[src/rtl/muxn_scan_if.sv]
`default_nettype none
// ============================================================================
// Module      : muxn_scan_if
// Description : Bundle between a bank of W-bit channel sources and the
//               registered N-to-1 scanning multiplexer.
//               master : drives d, s, mode, en (and mask), observes outputs
//               slave  : the multiplexer itself
//               Optional macro: MUXN_SCAN_MASK_EN adds the mask signal.
// Revision    : 1.0 - initial release
// ============================================================================
interface muxn_scan_if #(
  parameter int W = 4,
  parameter int N = 4
);
  localparam int SW = $clog2(N);

  logic [N*W-1:0] d;      // flattened channels, channel k = d[k*W +: W]
  logic [SW-1:0]  s;      // direct-mode select
  logic           mode;   // 0 = direct, 1 = auto-scan
  logic           en;     // sample enable
`ifdef MUXN_SCAN_MASK_EN
  logic [N-1:0]   mask;   // scan channel enable
`endif
  logic [W-1:0]   y;      // registered selected data
  logic [SW-1:0]  chan;   // channel that produced y
  logic           valid;  // y/chan carry a fresh sample
  logic           wrap;   // last sample of a scan round

  modport master (
`ifdef MUXN_SCAN_MASK_EN
    output mask,
`endif
    output d, s, mode, en,
    input  y, chan, valid, wrap
  );

  modport slave (
`ifdef MUXN_SCAN_MASK_EN
    input  mask,
`endif
    input  d, s, mode, en,
    output y, chan, valid, wrap
  );
endinterface
`default_nettype wire

[src/rtl/muxn_scan.sv]
`default_nettype none
// ============================================================================
// Module      : muxn_scan
// Description : Registered N-to-1 multiplexer with valid flag and auto-scan.
//               Direct mode picks channel s; scan mode steps an internal
//               pointer through the channels, holding each for DWELL
//               enabled cycles, and pulses wrap on the last sample of a round.
// Ports       : clk   - rising-edge clock
//               rst_n - asynchronous active-low reset
//               bus   - muxn_scan_if.slave (d, s, mode, en, [mask] in;
//                       y, chan, valid, wrap out)
// Options     : MUXN_SCAN_MASK_EN - per-channel scan enable via bus.mask
// Revision    : 1.0 - initial release
// ============================================================================
module muxn_scan #(
  parameter int W     = 4,
  parameter int N     = 4,
  parameter int DWELL = 1
) (
  input  wire logic    clk,
  input  wire logic    rst_n,
  muxn_scan_if.slave   bus
);
  localparam int SW  = $clog2(N);
  localparam int DCW = $clog2(DWELL + 1);

  localparam logic [SW-1:0]  c_last_ch    = SW'(N - 1);
  localparam logic [DCW-1:0] c_dwell_last = DCW'(DWELL - 1);

  logic [W-1:0]   r_y;
  logic [SW-1:0]  r_chan;
  logic           r_valid;
  logic           r_wrap;
  logic [SW-1:0]  r_ptr;
  logic [DCW-1:0] r_dwell;

  logic [W-1:0]   w_ch [N];
  logic [N-1:0]   w_mask;
  logic           w_any;
  logic           w_s_ok;
  logic [SW-1:0]  w_next;
  logic [SW-1:0]  w_cand;
  logic           w_found;

  generate
    for (genvar k = 0; k < N; k++) begin : g_unpack
      assign w_ch[k] = bus.d[k*W +: W];
    end
  endgenerate

`ifdef MUXN_SCAN_MASK_EN
  assign w_mask = bus.mask;
`else
  // Without the mask feature every channel takes part in the scan.
  assign w_mask = '1;
`endif

  assign w_any  = |w_mask;
  // Extra bit so the compare also works when N is a power of two.
  assign w_s_ok = ({1'b0, bus.s} < (SW+1)'(N));

  // First enabled channel after r_ptr, searched circularly. With a single
  // enabled channel the search lands back on r_ptr itself.
  always_comb begin
    w_next  = r_ptr;
    w_cand  = r_ptr;
    w_found = 1'b0;
    for (int k = 0; k < N; k++) begin
      w_cand = (w_cand == c_last_ch) ? '0 : w_cand + SW'(1);
      if (!w_found && w_mask[w_cand]) begin
        w_next  = w_cand;
        w_found = 1'b1;
      end
    end
  end

  always_ff @(posedge clk or negedge rst_n) begin
    if (!rst_n) begin
      r_y     <= '0;
      r_chan  <= '0;
      r_valid <= 1'b0;
      r_wrap  <= 1'b0;
      r_ptr   <= '0;
      r_dwell <= '0;
    end else begin
      r_valid <= 1'b0;
      r_wrap  <= 1'b0;
      if (!bus.mode) begin
        // Scan state is parked so a later scan always starts at channel 0.
        r_ptr   <= '0;
        r_dwell <= '0;
        if (bus.en) begin
          r_chan  <= bus.s;
          r_y     <= w_s_ok ? w_ch[bus.s] : '0;
          r_valid <= w_s_ok;
        end
      end else if (bus.en && w_any) begin
        if (!w_mask[r_ptr]) begin
          // Pointer sits on a disabled channel: skip without sampling.
          r_ptr   <= w_next;
          r_dwell <= '0;
        end else begin
          r_y     <= w_ch[r_ptr];
          r_chan  <= r_ptr;
          r_valid <= 1'b1;
          if (r_dwell == c_dwell_last) begin
            r_dwell <= '0;
            r_ptr   <= w_next;
            r_wrap  <= (w_next <= r_ptr);
          end else begin
            r_dwell <= r_dwell + DCW'(1);
          end
        end
      end
    end
  end

  assign bus.y     = r_y;
  assign bus.chan  = r_chan;
  assign bus.valid = r_valid;
  assign bus.wrap  = r_wrap;
endmodule
`default_nettype wire

[src/flat_wrapper.sv]
// flat-port wrapper written by rule: the top's interface ports become plain ports
module muxn_scan_flat 
#(
  parameter int W     = 4,
  parameter int N     = 4,
  parameter int DWELL = 1
)
  (clk, rst_n, bus_d, bus_s, bus_mode, bus_en, bus_y, bus_chan, bus_valid, bus_wrap);
  muxn_scan_if #(.W(W), .N(N)) bus_i ();
  input  wire logic clk;
  input  wire logic rst_n;
  input wire logic [$bits(bus_i.d)-1:0] bus_d;
  input wire logic [$bits(bus_i.s)-1:0] bus_s;
  input wire logic [$bits(bus_i.mode)-1:0] bus_mode;
  input wire logic [$bits(bus_i.en)-1:0] bus_en;
  output wire logic [$bits(bus_i.y)-1:0] bus_y;
  output wire logic [$bits(bus_i.chan)-1:0] bus_chan;
  output wire logic [$bits(bus_i.valid)-1:0] bus_valid;
  output wire logic [$bits(bus_i.wrap)-1:0] bus_wrap;
  assign bus_i.d = bus_d;
  assign bus_i.s = bus_s;
  assign bus_i.mode = bus_mode;
  assign bus_i.en = bus_en;
  assign bus_y = bus_i.y;
  assign bus_chan = bus_i.chan;
  assign bus_valid = bus_i.valid;
  assign bus_wrap = bus_i.wrap;
  muxn_scan #(.W(W), .N(N), .DWELL(DWELL)) u_core (.clk(clk), .rst_n(rst_n), .bus(bus_i));
endmodule
[config.mk]
export PLATFORM = ihp-sg13g2
export DESIGN_NAME = muxn_scan_flat
export DESIGN_NICKNAME = d
export VERILOG_FILES = /design/src/rtl/muxn_scan_if.sv /design/src/rtl/muxn_scan.sv /design/src/flat_wrapper.sv
export SDC_FILE = /design/constraint.sdc
export NUM_CORES = 1
export LEC_CHECK = 0
export BUFFER_PORTS_ARGS = -buffer_cell sg13g2_buf_2
export CAP_MARGIN = 20
export CORE_MARGIN = 30
export CORE_UTILIZATION = 30
export CTS_BUF_LIST = sg13g2_buf_8
export CTS_CLUSTER_DIAMETER = 60
export DETAILED_ROUTE_END_ITERATION = 8
export GPL_ROUTABILITY_DRIVEN = 0
export SKIP_CTS_REPAIR_TIMING = 1
export SYNTH_ARGS = -nofsm -noshare
export SYNTH_HDL_FRONTEND = slang
export SYNTH_SLANG_ARGS = --single-unit
export TNS_END_PERCENT = 10
[constraint.sdc]
create_clock -name clk -period 0.9 [get_ports clk]
set_input_delay 0.135 -clock clk [delete_from_list [all_inputs] [get_ports clk]]
set_output_delay 0.135 -clock clk [all_outputs]
set_load 0.1 [all_outputs]
-- After elaboration in Yosys (flattened, before gate mapping)
Cells that the tools add are included.
Widths: inputs -> output; s select.
- output and inout bits: 8
- register bits after elaboration: 11
- bits of input ports: 22
- word-level logic and storage cells: 87
- eq/ne operators: 7
- $add $sub $neg: 5
- bitwise operators: 2
- $lt $le $gt $ge: 8
- reduce and logical (&&, ||, !) cells: 8
- muxes and demuxes: 51
- operator list (kind ; number):
    $mux 2 ; 16
    $mux 4 ; 8
    $mux 1 ; 20
    $bmux 4 s2 ; 2
    $lt 2x3->1 const B ; 5
    $bmux 1 s2 ; 5
    $add 2x1->2 const B ; 4
    $eq 2x2->1 const B ; 4
    $ge 3x3->1 const B ; 2
    $not 2->3 ; 2
    $ne 2x1->1 const B ; 2
    $reduce_and 2->1 ; 2
    $logic_and 1x1->1 ; 3
    $logic_not 1->1 ; 3
    $ne 3x3->1 const B ; 1
    $le 2x2->1 ; 1
    $add 1x1->1 const B ; 1

-- Depth between registers and ports, before layout
Gate-level depths: netlist of run 1.
- depth in word-level cells: 19
- depth in mapped cells: 5
- depth with buffers taken out: 4

-- Least setup slack after synthesis of run 1
OpenSTA, ideal clock, no wires.
- path type: register to register
- from: reg u_core.r_ptr[0]
- to: reg u_core.r_y[2], in the netlist u_core.bus.y[2]
- data arrival time: 708 ps
- required time: 774 ps
- path slack: 66 ps
- setup time: 126 ps
- stages on the path, launching flop included: 6
- path buffers: 1
- period minus slack after synthesis: 834 ps
- path through: dfrbpq_1 -> buf_16 -> mux2_1 -> a22oi_1 -> nand2_1 -> mux2_1
- longest elaborated chain between the ends: 7
- elaborated cells on any way between the ends: 11
- those cells by class: 1 x eq/ne; 8 x mux; 1 x bitwise; 1 x reduce/logical
- RTL lines (item ; RTL line ; source):
    start, declared ; muxn_scan.sv:34 ; logic [SW-1:0] r_ptr;
    start signal, assigned ; muxn_scan.sv:100 ; r_ptr <= w_next;
    start signal, assigned ; muxn_scan.sv:108 ; r_ptr <= w_next;
    $not 2->3 (implied by the code) ; muxn_scan.sv:103 ; r_y <= w_ch[r_ptr];
    $bmux 4 s2 ; muxn_scan.sv:103 ;
    $mux 4 (implied by the code) (2 in series) ; muxn_scan.sv:103 ;
    $mux 4 ; muxn_scan.sv:98 ; if (!w_mask[r_ptr]) begin
    $mux 4 ; muxn_scan.sv:97 ; end else if (bus.en && w_any) begin
    $mux 4 ; muxn_scan.sv:88 ; if (!bus.mode) begin
    end signal, assigned ; muxn_scan.sv:94 ; r_y <= w_s_ok ? w_ch[bus.s] : '0;
    end signal, assigned ; muxn_scan.sv:103 ;
    end, declared ; muxn_scan.sv:30 ; logic [W-1:0] r_y;
Several ways; a longest one is shown, not always the timed one. The select of a mux whose other input is x is not followed.
A chain may end at the register's enable or synchronous reset.

-- Worst setup path after layout of run 1
- from: reg u_core.r_ptr[0]
- to: reg u_core.r_y[1], in the netlist u_core.bus.y[1]
Same word-level chain as after synthesis.

==> flow_metrics.py, run 1 <==
metrics = {
    "status": {
        "outcome": "finished, final reports clean",
    },
    "drt": {
        "via_per_inst": 5.97,
        "first_iter_violations": 38,
        "drt_pre_antenna_iters": 4,
        "drt-total-wl_um": 2990,
        "vias": 579,
        "wl_metal3_um": 1500,
        "avgRoutedWirePerCell_um": 30.8,
        "drt-metal2-wl_um": 1470,
        "antenna_left": 0,
        "drc": 0,
        "routed-wl-metal4_um": 19,
    },
    "setup_path": {
        "cp_slowest_stage_delay_ns": 0.21,
        "startpoint_type": "register",
        "cp_cell_sequence": "buf_8 -> mux2_1 -> a22oi_1 -> nand2_2 -> mux2_1",
        "worst-path-max-fanout": 4,
        "cp_slowest_cell": "dfrbpq_2",
        "path_buf_inv": 1,
        "cp_common_cell": "mux2_1",
        "crit_arrival_ns": 0.89,
        "required_ns": 0.90,
        "critPathTopFamily": "multiplexers",
        "worstSetupEndpointType": "register",
        "path_class": "reg2reg",
        "ff2ff_setup_slack_ns": 0.02,
    },
    "floorplan": {
        "rows": 16,
        "start_util_pct": 31.7,
        "die_w_um": 123,
        "well_tap_count": 0,
        "core_um2": 3800,
        "io_pins": 30,
        "die_h_um": 123,
        "dieArea_um2": 15200,
    },
    "logic_synthesis": {
        "avgSynthCellArea_um2": 19.4,
        "yosysSeqAreaShare_pct": 40.7,
        "synth.top_cell.area_share_pct": 40.7,
        "ys_ff_latch": 10,
        "syn_area_um2": 1200,
        "syn_inst": 62,
        "syn_nets": 84,
        "synth_top_cell_by_area": "dfrbpq_1",
        "synth.distinct_cells": 16,
        "yosys_warnings": 1,
        "netlist_top_cells_area": "dfrbpq_1 41%, mux2_1 29%, a22oi_1 7.2%, buf_16 3.8%, nand2_1 3.0%",
    },
    "cts": {
        "clk_pin_slew_ns": 0.02,
        "cts_tree": "done",
        "clkSinkCount": 10,
        "cts_made_buffers": 3,
        "ctsHtreeMaxLevel": 1,
        "clockRootBuffer": "buf_8",
        "cts_max_path_buffers": 2,
        "clk_latency_ns": 0.12,
    },
    "finish": {
        "fillCellCount": 249,
        "fin_area_um2": 1560,
        "utilization_pct": 41.1,
        "final_nets": 121,
        "area_growth_pct": 29.7,
        "antenna_cells": 0,
        "drive_above_1_share_pct": 41.2,
    },
    "timing": {
        "setup_viol": 0,
        "hold_viol": 0,
        "fmax_mhz": 1130,
        "skew_ns": 0.000478,
        "rsz0062_at_grt": "true",
        "finalCritPeriodShare_pct": 98.1,
        "worst-slew-pin-transition_ns": 0.239,
        "slew_violations": 0,
        "whs_ns": 0.196,
        "drv_fanout": 0,
        "fin_ws_ns": 0.0175,
        "slew_headroom_pct": 90.5,
        "fin_crit_ns": 0.883,
    },
    "grt": {
        "grtUsagemetal3_pct": 4.77,
        "grt_usage_pct": 2.63,
        "grt_start_max_net_pins": 9,
        "grtUsagemetal2_pct": 5.87,
        "grt_pass1_vias": 606,
        "overflow": 0,
        "grt_antenna_before_repair": 0,
        "metal4_usage_pct": 0,
        "grt_pass1_wl_um": 4360,
        "busiest_layer": "Metal2",
    },
    "power": {
        "powerDensity_nw_per_um2": 923,
        "p_leak_nw": 149,
        "p_clk_share_pct": 24.3,
        "intPower_mw": 1.07,
        "p_comb_share_pct": 28.2,
        "seqPwrFrac_pct": 47.5,
        "total_power_mw": 1.44,
        "switching_power_uw": 376,
        "p_sw_share_pct": 26.1,
        "ir_worst_vdd_mv": 9.06,
    },
    "job": {
        "maxCapViolations": 0,
    },
    "worst_hold_path": {
        "hp-class": "in2async",
    },
    "placement": {
        "io_buffers": 29,
        "place_worst_setup_slack_ns": -0.000555,
        "place_area_um2": 1460,
        "dpl.hpwl_um": 2510,
    },
}
Yosys cell counts:
library cell,instances
inv_1,1
buf_8,1
buf_2,1
nand2_1,5
a21oi_1,2
xnor2_1,1
mux2_1,19
a22oi_1,8
mux2_2,1
buf_16,1
o21ai_1,2
nor2b_1,4
and2_1,3
dfrbpq_1,10
xor2_1,1
nor2_1,2
final timing paths:
path                                                  end  cells past startpoint                           start
max                           u_core.bus.y[1]$_DFFE_PN0P_                      5     u_core.r_ptr[0]$_DFFE_PN0P_
min in group clk              u_core.r_ptr[1]$_DFFE_PN0P_                      2                        bus_mode
max in group asynchronous     u_core.r_ptr[0]$_DFFE_PN0P_                      2                           rst_n
max reg2reg                   u_core.bus.y[1]$_DFFE_PN0P_                      5     u_core.r_ptr[0]$_DFFE_PN0P_
min                           u_core.bus.y[0]$_DFFE_PN0P_                      1                           rst_n
min reg2reg                u_core.bus.chan[1]$_DFFE_PN0P_                      2  u_core.bus.chan[1]$_DFFE_PN0P_
cells by family after synthesis:
logic type	count (synthesis)	synth area share (%)
and+or+nand+nor	14	9.49
DFF	10	40.7
muxes	20	30.3
xor gates and xnor gates	2	2.41
buffers and inverters	4	6.93
AOI/OAI and AO/OA	12	10.2
power groups by stage:
stage | clock (mW) | sequential (mW) | combinational [mW]
floorplan | 0 | 0.838 | 0.146
global placement | 0 | 0.685 | 0.389
detailed placement | 0 | 0.686 | 0.395
CTS | 0.359 | 0.682 | 0.396
global route | 0.376 | 0.690 | 0.429
finish | 0.351 | 0.685 | 0.407
cell type report:
| cell class | count | area [um2] | share of cell area [%] |
|---|---|---|---|
| clock buffer | 3 | 70.8 | 4.53 |
| inverter | 1 | 5.44 | 0.348 |
| multi-input combinational | 48 | 635 | 40.7 |
| sequential | 10 | 492 | 31.5 |
| timing repair buffer | 35 | 359 | 23.0 |
cells in the final DEF, fill, tap and decap left out:
cell type	synthesis	routed
a21oi_1	2	2
a22oi_1	8	8
and2_1	3	3
buf_1	0	1
buf_2	1	31
buf_8	1	6
dfrbpq_1	10	9
dfrbpq_2	0	1
inv_1	1	1
mux2_1	19	19
mux2_2	1	1
nand2_1	5	4
nand2_2	0	1
nor2_1	2	2
nor2b_1	4	4
o21ai_1	2	2
xnor2_1	1	1
xor2_1	1	1
layer usage:
metal / vias up / share of wire, %
Metal1: 303 / -
Metal3: 5 / 50
Metal2: 271 / 49
Metal5: - / 0
Metal4: 0 / 0.64
registers in the layout (all words and copies together) (netlist names):
name / count
u_core.bus.wrap: 1
u_core.bus.valid: 1
u_core.bus.y: 4
u_core.r_ptr: 2
u_core.bus.chan: 2
stage by stage:
stage / setup TNS [ns] / instances
final: 0 / 97
after global routing: -0.0220 / 97
after CTS: -0.0108 / 97
after detailed placement: -0.000555 / 94
after global placement: 0 / 94
after floorplan: 0 / 62
(Power assumes the default switching activity.)
==> run 2: changes to the inputs <==
- CORE_MARGIN: 30 -> 35
==> run 2 against run 1 <==
  * First-iteration DRC count shrank 68%
  * Core utilization shrank 0.48 points
  * Cell area shrank 1.2%
  * Fmax grew 2.7%
  * Via count shrank 5.5%
  * Global-route usage shrank 0.36 points
  * Hold slack lost 0.041 ns
  * Register-to-register slack gained 0.02 ns
  * Sequential share of layout area grew 0.37 points
  * Total power shrank 0.88%
  * Clock power is essentially flat
  * Clock skew is essentially flat
  * Critical path type unchanged
  * Largest cell class unchanged
==> flow_metrics.py, run 2 (synthesized netlist as in run 1, its figures left out) <==
metrics = {
    "setup_path": {
        "worst-path-max-fanout": 7,
        "crit_arrival_ns": 0.86,
        "cp_cell_sequence": "buf_8 -> mux2_1 -> a22oi_1 -> nand2_2 -> mux2_1",
        "timing.critical_path.depth": 5,
        "cp_common_cell": "mux2_1",
        "worstRegToRegCells": 5,
        "path_buf_inv": 1,
        "cp_slowest_stage_delay_ns": 0.20,
        "critPathTopFamily": "multiplexers",
        "startpoint_type": "register",
        "required_ns": 0.91,
        "path_class": "reg2reg",
        "worstSetupEndpointType": "register",
        "cp_slowest_cell": "dfrbpq_2",
    },
    "drt": {
        "avgRoutedWirePerCell_um": 30.7,
        "antenna_left": 0,
        "drt-metal2-wl_um": 1580,
        "drc": 0,
        "drt-total-wl_um": 2980,
        "top_layer_used": "Metal4",
        "vias": 547,
        "drt_pre_antenna_iters": 4,
        "first_iter_violations": 12,
        "wl_metal3_um": 1360,
        "via_per_inst": 5.64,
        "routed-wl-metal4_um": 39,
    },
    "power": {
        "p_sw_share_pct": 26.0,
        "ir_worst_vdd_mv": 1.87,
        "powerDensity_nw_per_um2": 926,
        "p_comb_share_pct": 27.7,
        "p_clk_share_pct": 24.4,
        "switching_power_uw": 371,
        "intPower_mw": 1.06,
        "seqPwrFrac_pct": 47.9,
        "p_leak_nw": 149,
    },
    "finish": {
        "multi_input_area_um2": 635,
        "layout.cells.non_filler": 97,
        "drive_above_1_share_pct": 39.2,
        "area_growth_pct": 28.2,
        "final_common_cell": "buf_2",
        "ff_latch_area_um2": 492,
        "final_cell_mix": "30 x buf_2, 19 x mux2_1, 9 x dfrbpq_1",
        "antenna_cells": 0,
        "final_nets": 121,
        "largest_reg_flops": 4,
        "fillCellCount": 252,
    },
    "timing": {
        "fin_crit_ns": 0.859,
        "drv_fanout": 0,
        "tns_ns": 0,
        "finalCritPeriodShare_pct": 95.5,
        "skew_ns": 0.000264,
        "setup_viol": 0,
        "hold_viol": 0,
        "fmax_mhz": 1160,
        "worst-slew-pin-transition_ns": 0.223,
        "slew_headroom_pct": 91.1,
        "slew_violations": 0,
        "rsz0062_at_grt": "true",
    },
    "grt": {
        "grt_pass1_wl_um": 4210,
        "grt_pass1_vias": 578,
        "grt_usage_pct": 2.27,
        "overflow": 0,
        "grt_antenna_before_repair": 0,
        "grt_start_max_net_pins": 9,
    },
    "floorplan": {
        "io_pins": 30,
        "core_um2": 3800,
        "start_util_pct": 31.7,
        "die_h_um": 133,
        "well_tap_count": 0,
        "dieArea_um2": 17800,
        "rows": 16,
        "die_w_um": 133,
    },
    "cts": {
        "cts_made_buffers": 3,
        "clk_latency_ns": 0.12,
        "cts_tree": "done",
        "clockRootBuffer": "buf_8",
        "clkSinkCount": 10,
        "cts_max_path_buffers": 2,
        "ctsHtreeMaxLevel": 1,
        "clk_pin_slew_ns": 0.02,
    },
    "placement": {
        "io_buffers": 29,
        "placed_cells": 93,
        "dpl.hpwl_um": 2580,
    },
    "worst_hold_path": {
        "hold_depth": 1,
        "hp-class": "in2reg",
    },
    "status": {
        "outcome": "finished, final reports clean",
    },
    "job": {
        "maxCapViolations": 0,
    },
}
-- run 2: metrics by stage --
| step | instance area [um2] | power, mW | util, % | setup WS, ns | hold slack, ns |
|---|---|---|---|---|---|
| after CTS | 1530 | 1.44 | 40.3 | -0.00957 | 0.151 |
| after detailed placement | 1460 | 1.09 | 38.4 | -0.00526 | 0.282 |
| after floorplan | 1200 | 0.984 | - | 0.0658 | 0.167 |
| final | 1540 | 1.43 | 40.6 | 0.0405 | 0.154 |
| after global placement | 1460 | 1.08 | 38.4 | 0.0157 | 0.280 |
| after global routing | 1540 | 1.48 | 40.6 | -0.0104 | 0.157 |
-- run 2: power groups by stage --
stage / Combinational [mW] / Sequential (mW) / Clock, mW
3_5_place_dp: 0.397 / 0.689 / 0
6_report: 0.396 / 0.685 / 0.349
5_1_grt: 0.419 / 0.690 / 0.367
3_3_place_gp: 0.392 / 0.686 / 0
4_1_cts: 0.397 / 0.685 / 0.356
2_1_floorplan: 0.146 / 0.838 / 0
-- run 2: worst paths after layout --
path / start / to / slack [ns]
min in group asynchronous: rst_n / u_core.bus.y[1]$_DFFE_PN0P_ / 0.19
max in group asynchronous: rst_n / u_core.bus.chan[0]$_DFFE_PN0P_ / 0.52
min: bus_en / u_core.bus.valid$_DFF_PN0_ / 0.15
min reg2reg: u_core.bus.chan[0]$_DFFE_PN0P_ / u_core.bus.chan[0]$_DFFE_PN0P_ / 0.30
max reg2reg: u_core.r_ptr[0]$_DFFE_PN0P_ / u_core.bus.y[1]$_DFFE_PN0P_ / 0.04
max: u_core.r_ptr[0]$_DFFE_PN0P_ / u_core.bus.y[1]$_DFFE_PN0P_ / 0.04
-- run 2: routing by layer --
metal,track usage [%],vias up
Metal1,-,304
Metal2,5.55,235
Metal3,3.71,8
Metal4,0,0
Metal5,0,-
-- run 2: area by class of cell --
class                           instances  share of cell area (%)
Multi-Input combinational cell         48                    41.1
Sequential cell                        10                    31.8
Timing Repair Buffer                   35                    22.1
Clock buffer                            3                    4.58
Inverter                                1                   0.353
==> run 3: changes to the inputs <==
- clock period: 0.9 -> 0.8 ns (I/O delays scaled with it)
==> run 3 against run 2 <==
  * The flow now finishes with violations (negative setup slack)
  * Final cell count is 2.1% higher
  * Via count decreased by 4.9%
  * Sequential share of layout area down 0.66 points
  * Fmax grew 0.33%
  * First-iteration DRC count decreased by 33%
  * Clock skew is essentially flat
  * Hold slack improved by 0.040 ns
  * Die area did not move
  * Register-to-register slack got worse by 0.097 ns
  * Highest routed layer is now Metal3
==> flow_metrics.py, run 3 (synthesized netlist as in run 1, its figures left out) <==
metrics = {
    "status": {
        "outcome": "finished, violations left",
        "violations": "negative setup slack",
    },
    "grt": {
        "grt_usage_pct": 2.28,
        "busiest_layer": "Metal2",
        "grtUsagemetal3_pct": 3.63,
        "metal4_usage_pct": 0,
        "grtUsagemetal2_pct": 5.71,
        "grt_pass1_wl_um": 4220,
        "grt_antenna_before_repair": 0,
        "grt_start_max_net_pins": 9,
        "grt_pass1_vias": 614,
        "overflow": 0,
    },
    "placement": {
        "dpl.hpwl_um": 2590,
        "placed_cells": 94,
        "io_buffers": 29,
        "place_area_um2": 1490,
    },
    "drt": {
        "first_iter_violations": 8,
        "vias": 520,
        "drc": 0,
        "via_per_inst": 5.25,
        "avgRoutedWirePerCell_um": 29.8,
        "drt-total-wl_um": 2950,
        "drt_pre_antenna_iters": 3,
        "antenna_left": 0,
    },
    "timing": {
        "fin_ws_ns": -0.0566,
        "slew_violations": 0,
        "setup_viol": 4,
        "worst-slew-pin-transition_ns": 0.220,
        "hold_viol": 0,
        "rsz0062_at_grt": "true",
        "drv_fanout": 0,
        "whs_ns": 0.194,
        "slew_headroom_pct": 91.2,
        "fmax_mhz": 1170,
        "fin_crit_ns": 0.857,
        "finalCritPeriodShare_pct": 107,
        "skew_ns": 0.000210,
    },
    "floorplan": {
        "core_um2": 3800,
        "start_util_pct": 31.7,
        "well_tap_count": 0,
        "rows": 16,
        "io_pins": 30,
        "die_h_um": 133,
        "dieArea_um2": 17800,
        "die_w_um": 133,
    },
    "setup_path": {
        "startpoint_type": "register",
        "required_ns": 0.81,
        "cp_cell_sequence": "buf_8 -> mux2_1 -> a22oi_1 -> nand2_1 -> mux2_1",
        "cp_slowest_stage_delay_ns": 0.21,
        "path_class": "reg2reg",
        "worst-path-max-fanout": 5,
        "cp_common_cell": "mux2_1",
        "worstSetupEndpointType": "register",
        "cp_slowest_cell": "dfrbpq_2",
        "crit_arrival_ns": 0.86,
    },
    "finish": {
        "antenna_cells": 0,
        "fillCellCount": 250,
        "final_nets": 122,
        "drive_above_1_share_pct": 40.4,
        "fin_area_um2": 1580,
        "final_common_cell": "buf_2",
        "utilization_pct": 41.5,
        "largest_reg_flops": 4,
        "final_cell_mix": "30 x buf_2, 19 x mux2_1, 9 x dfrbpq_1",
        "layout.cells.non_filler": 99,
        "area_growth_pct": 30.9,
    },
    "cts": {
        "cts_max_path_buffers": 2,
        "ctsHtreeMaxLevel": 1,
        "clockRootBuffer": "buf_8",
        "cts_made_buffers": 3,
        "cts_tree": "done",
        "clk_latency_ns": 0.12,
        "clkSinkCount": 10,
        "clk_pin_slew_ns": 0.02,
    },
    "power": {
        "powerDensity_nw_per_um2": 1030,
        "total_power_mw": 1.62,
        "ir_worst_vdd_mv": 1.51,
        "p_leak_nw": 148,
    },
    "worst_hold_path": {
        "hp-class": "in2reg",
    },
    "job": {
        "maxCapViolations": 0,
    },
}
-- run 3: metal layers --
metal / share of wire, % / vias up / routed length [um]
Metal2: 56 / 214 / 1650
Metal1: - / 306 / -
Metal4: 0 / 0 / 0
Metal3: 44 / 0 / 1300
Metal5: 0 / - / 0
-- run 3: final timing paths --
check / cells after the start / end / from / slack (ns)
min: 2 / u_core.r_ptr[1]$_DFFE_PN0P_ / bus_mode / 0.19
max reg2reg: 5 / u_core.bus.y[1]$_DFFE_PN0P_ / u_core.r_ptr[0]$_DFFE_PN0P_ / -0.06
min reg2reg: 2 / u_core.bus.chan[1]$_DFFE_PN0P_ / u_core.bus.chan[1]$_DFFE_PN0P_ / 0.29
min in group asynchronous: 1 / u_core.bus.y[1]$_DFFE_PN0P_ / rst_n / 0.24
max: 5 / u_core.bus.y[1]$_DFFE_PN0P_ / u_core.r_ptr[0]$_DFFE_PN0P_ / -0.06
max in group asynchronous: 2 / u_core.r_ptr[1]$_DFFE_PN0P_ / rst_n / 0.40
-- run 3: layout make-up --
type / count / area [um2] / share of cell area (%)
clock buffer: 3 / 70.8 / 4.49
clock inverter: 1 / 5.44 / 0.345
inverter: 1 / 5.44 / 0.345
multi-input combinational: 48 / 639 / 40.5
sequential: 10 / 492 / 31.2
timing repair buffer: 36 / 365 / 23.1
-- run 3: through the flow --
| step | setup WS [ns] | setup TNS (ns) |
|---|---|---|
| after floorplan | 0.00322 | 0 |
| after global placement | -0.0700 | -0.207 |
| after detailed placement | -0.0952 | -0.271 |
| after CTS | -0.0802 | -0.243 |
| after global routing | -0.110 | -0.363 |
| final | -0.0566 | -0.191 |
-- run 3: where the power goes --
group / internal [mW] / switching, mW
Sequential: 0.747 / 0.0209
Combinational: 0.177 / 0.277
Clock: 0.279 / 0.122
-- run 3: critical path: cells and delay by family (launching register included) --
kind                   cells  cell delay, ns
AND/OR/NAND/NOR            1            0.08
flip-flops                 1            0.21
buffers and inverters      1            0.09
multiplexers               2            0.27
AO/OA/AOI/OAI              1            0.09
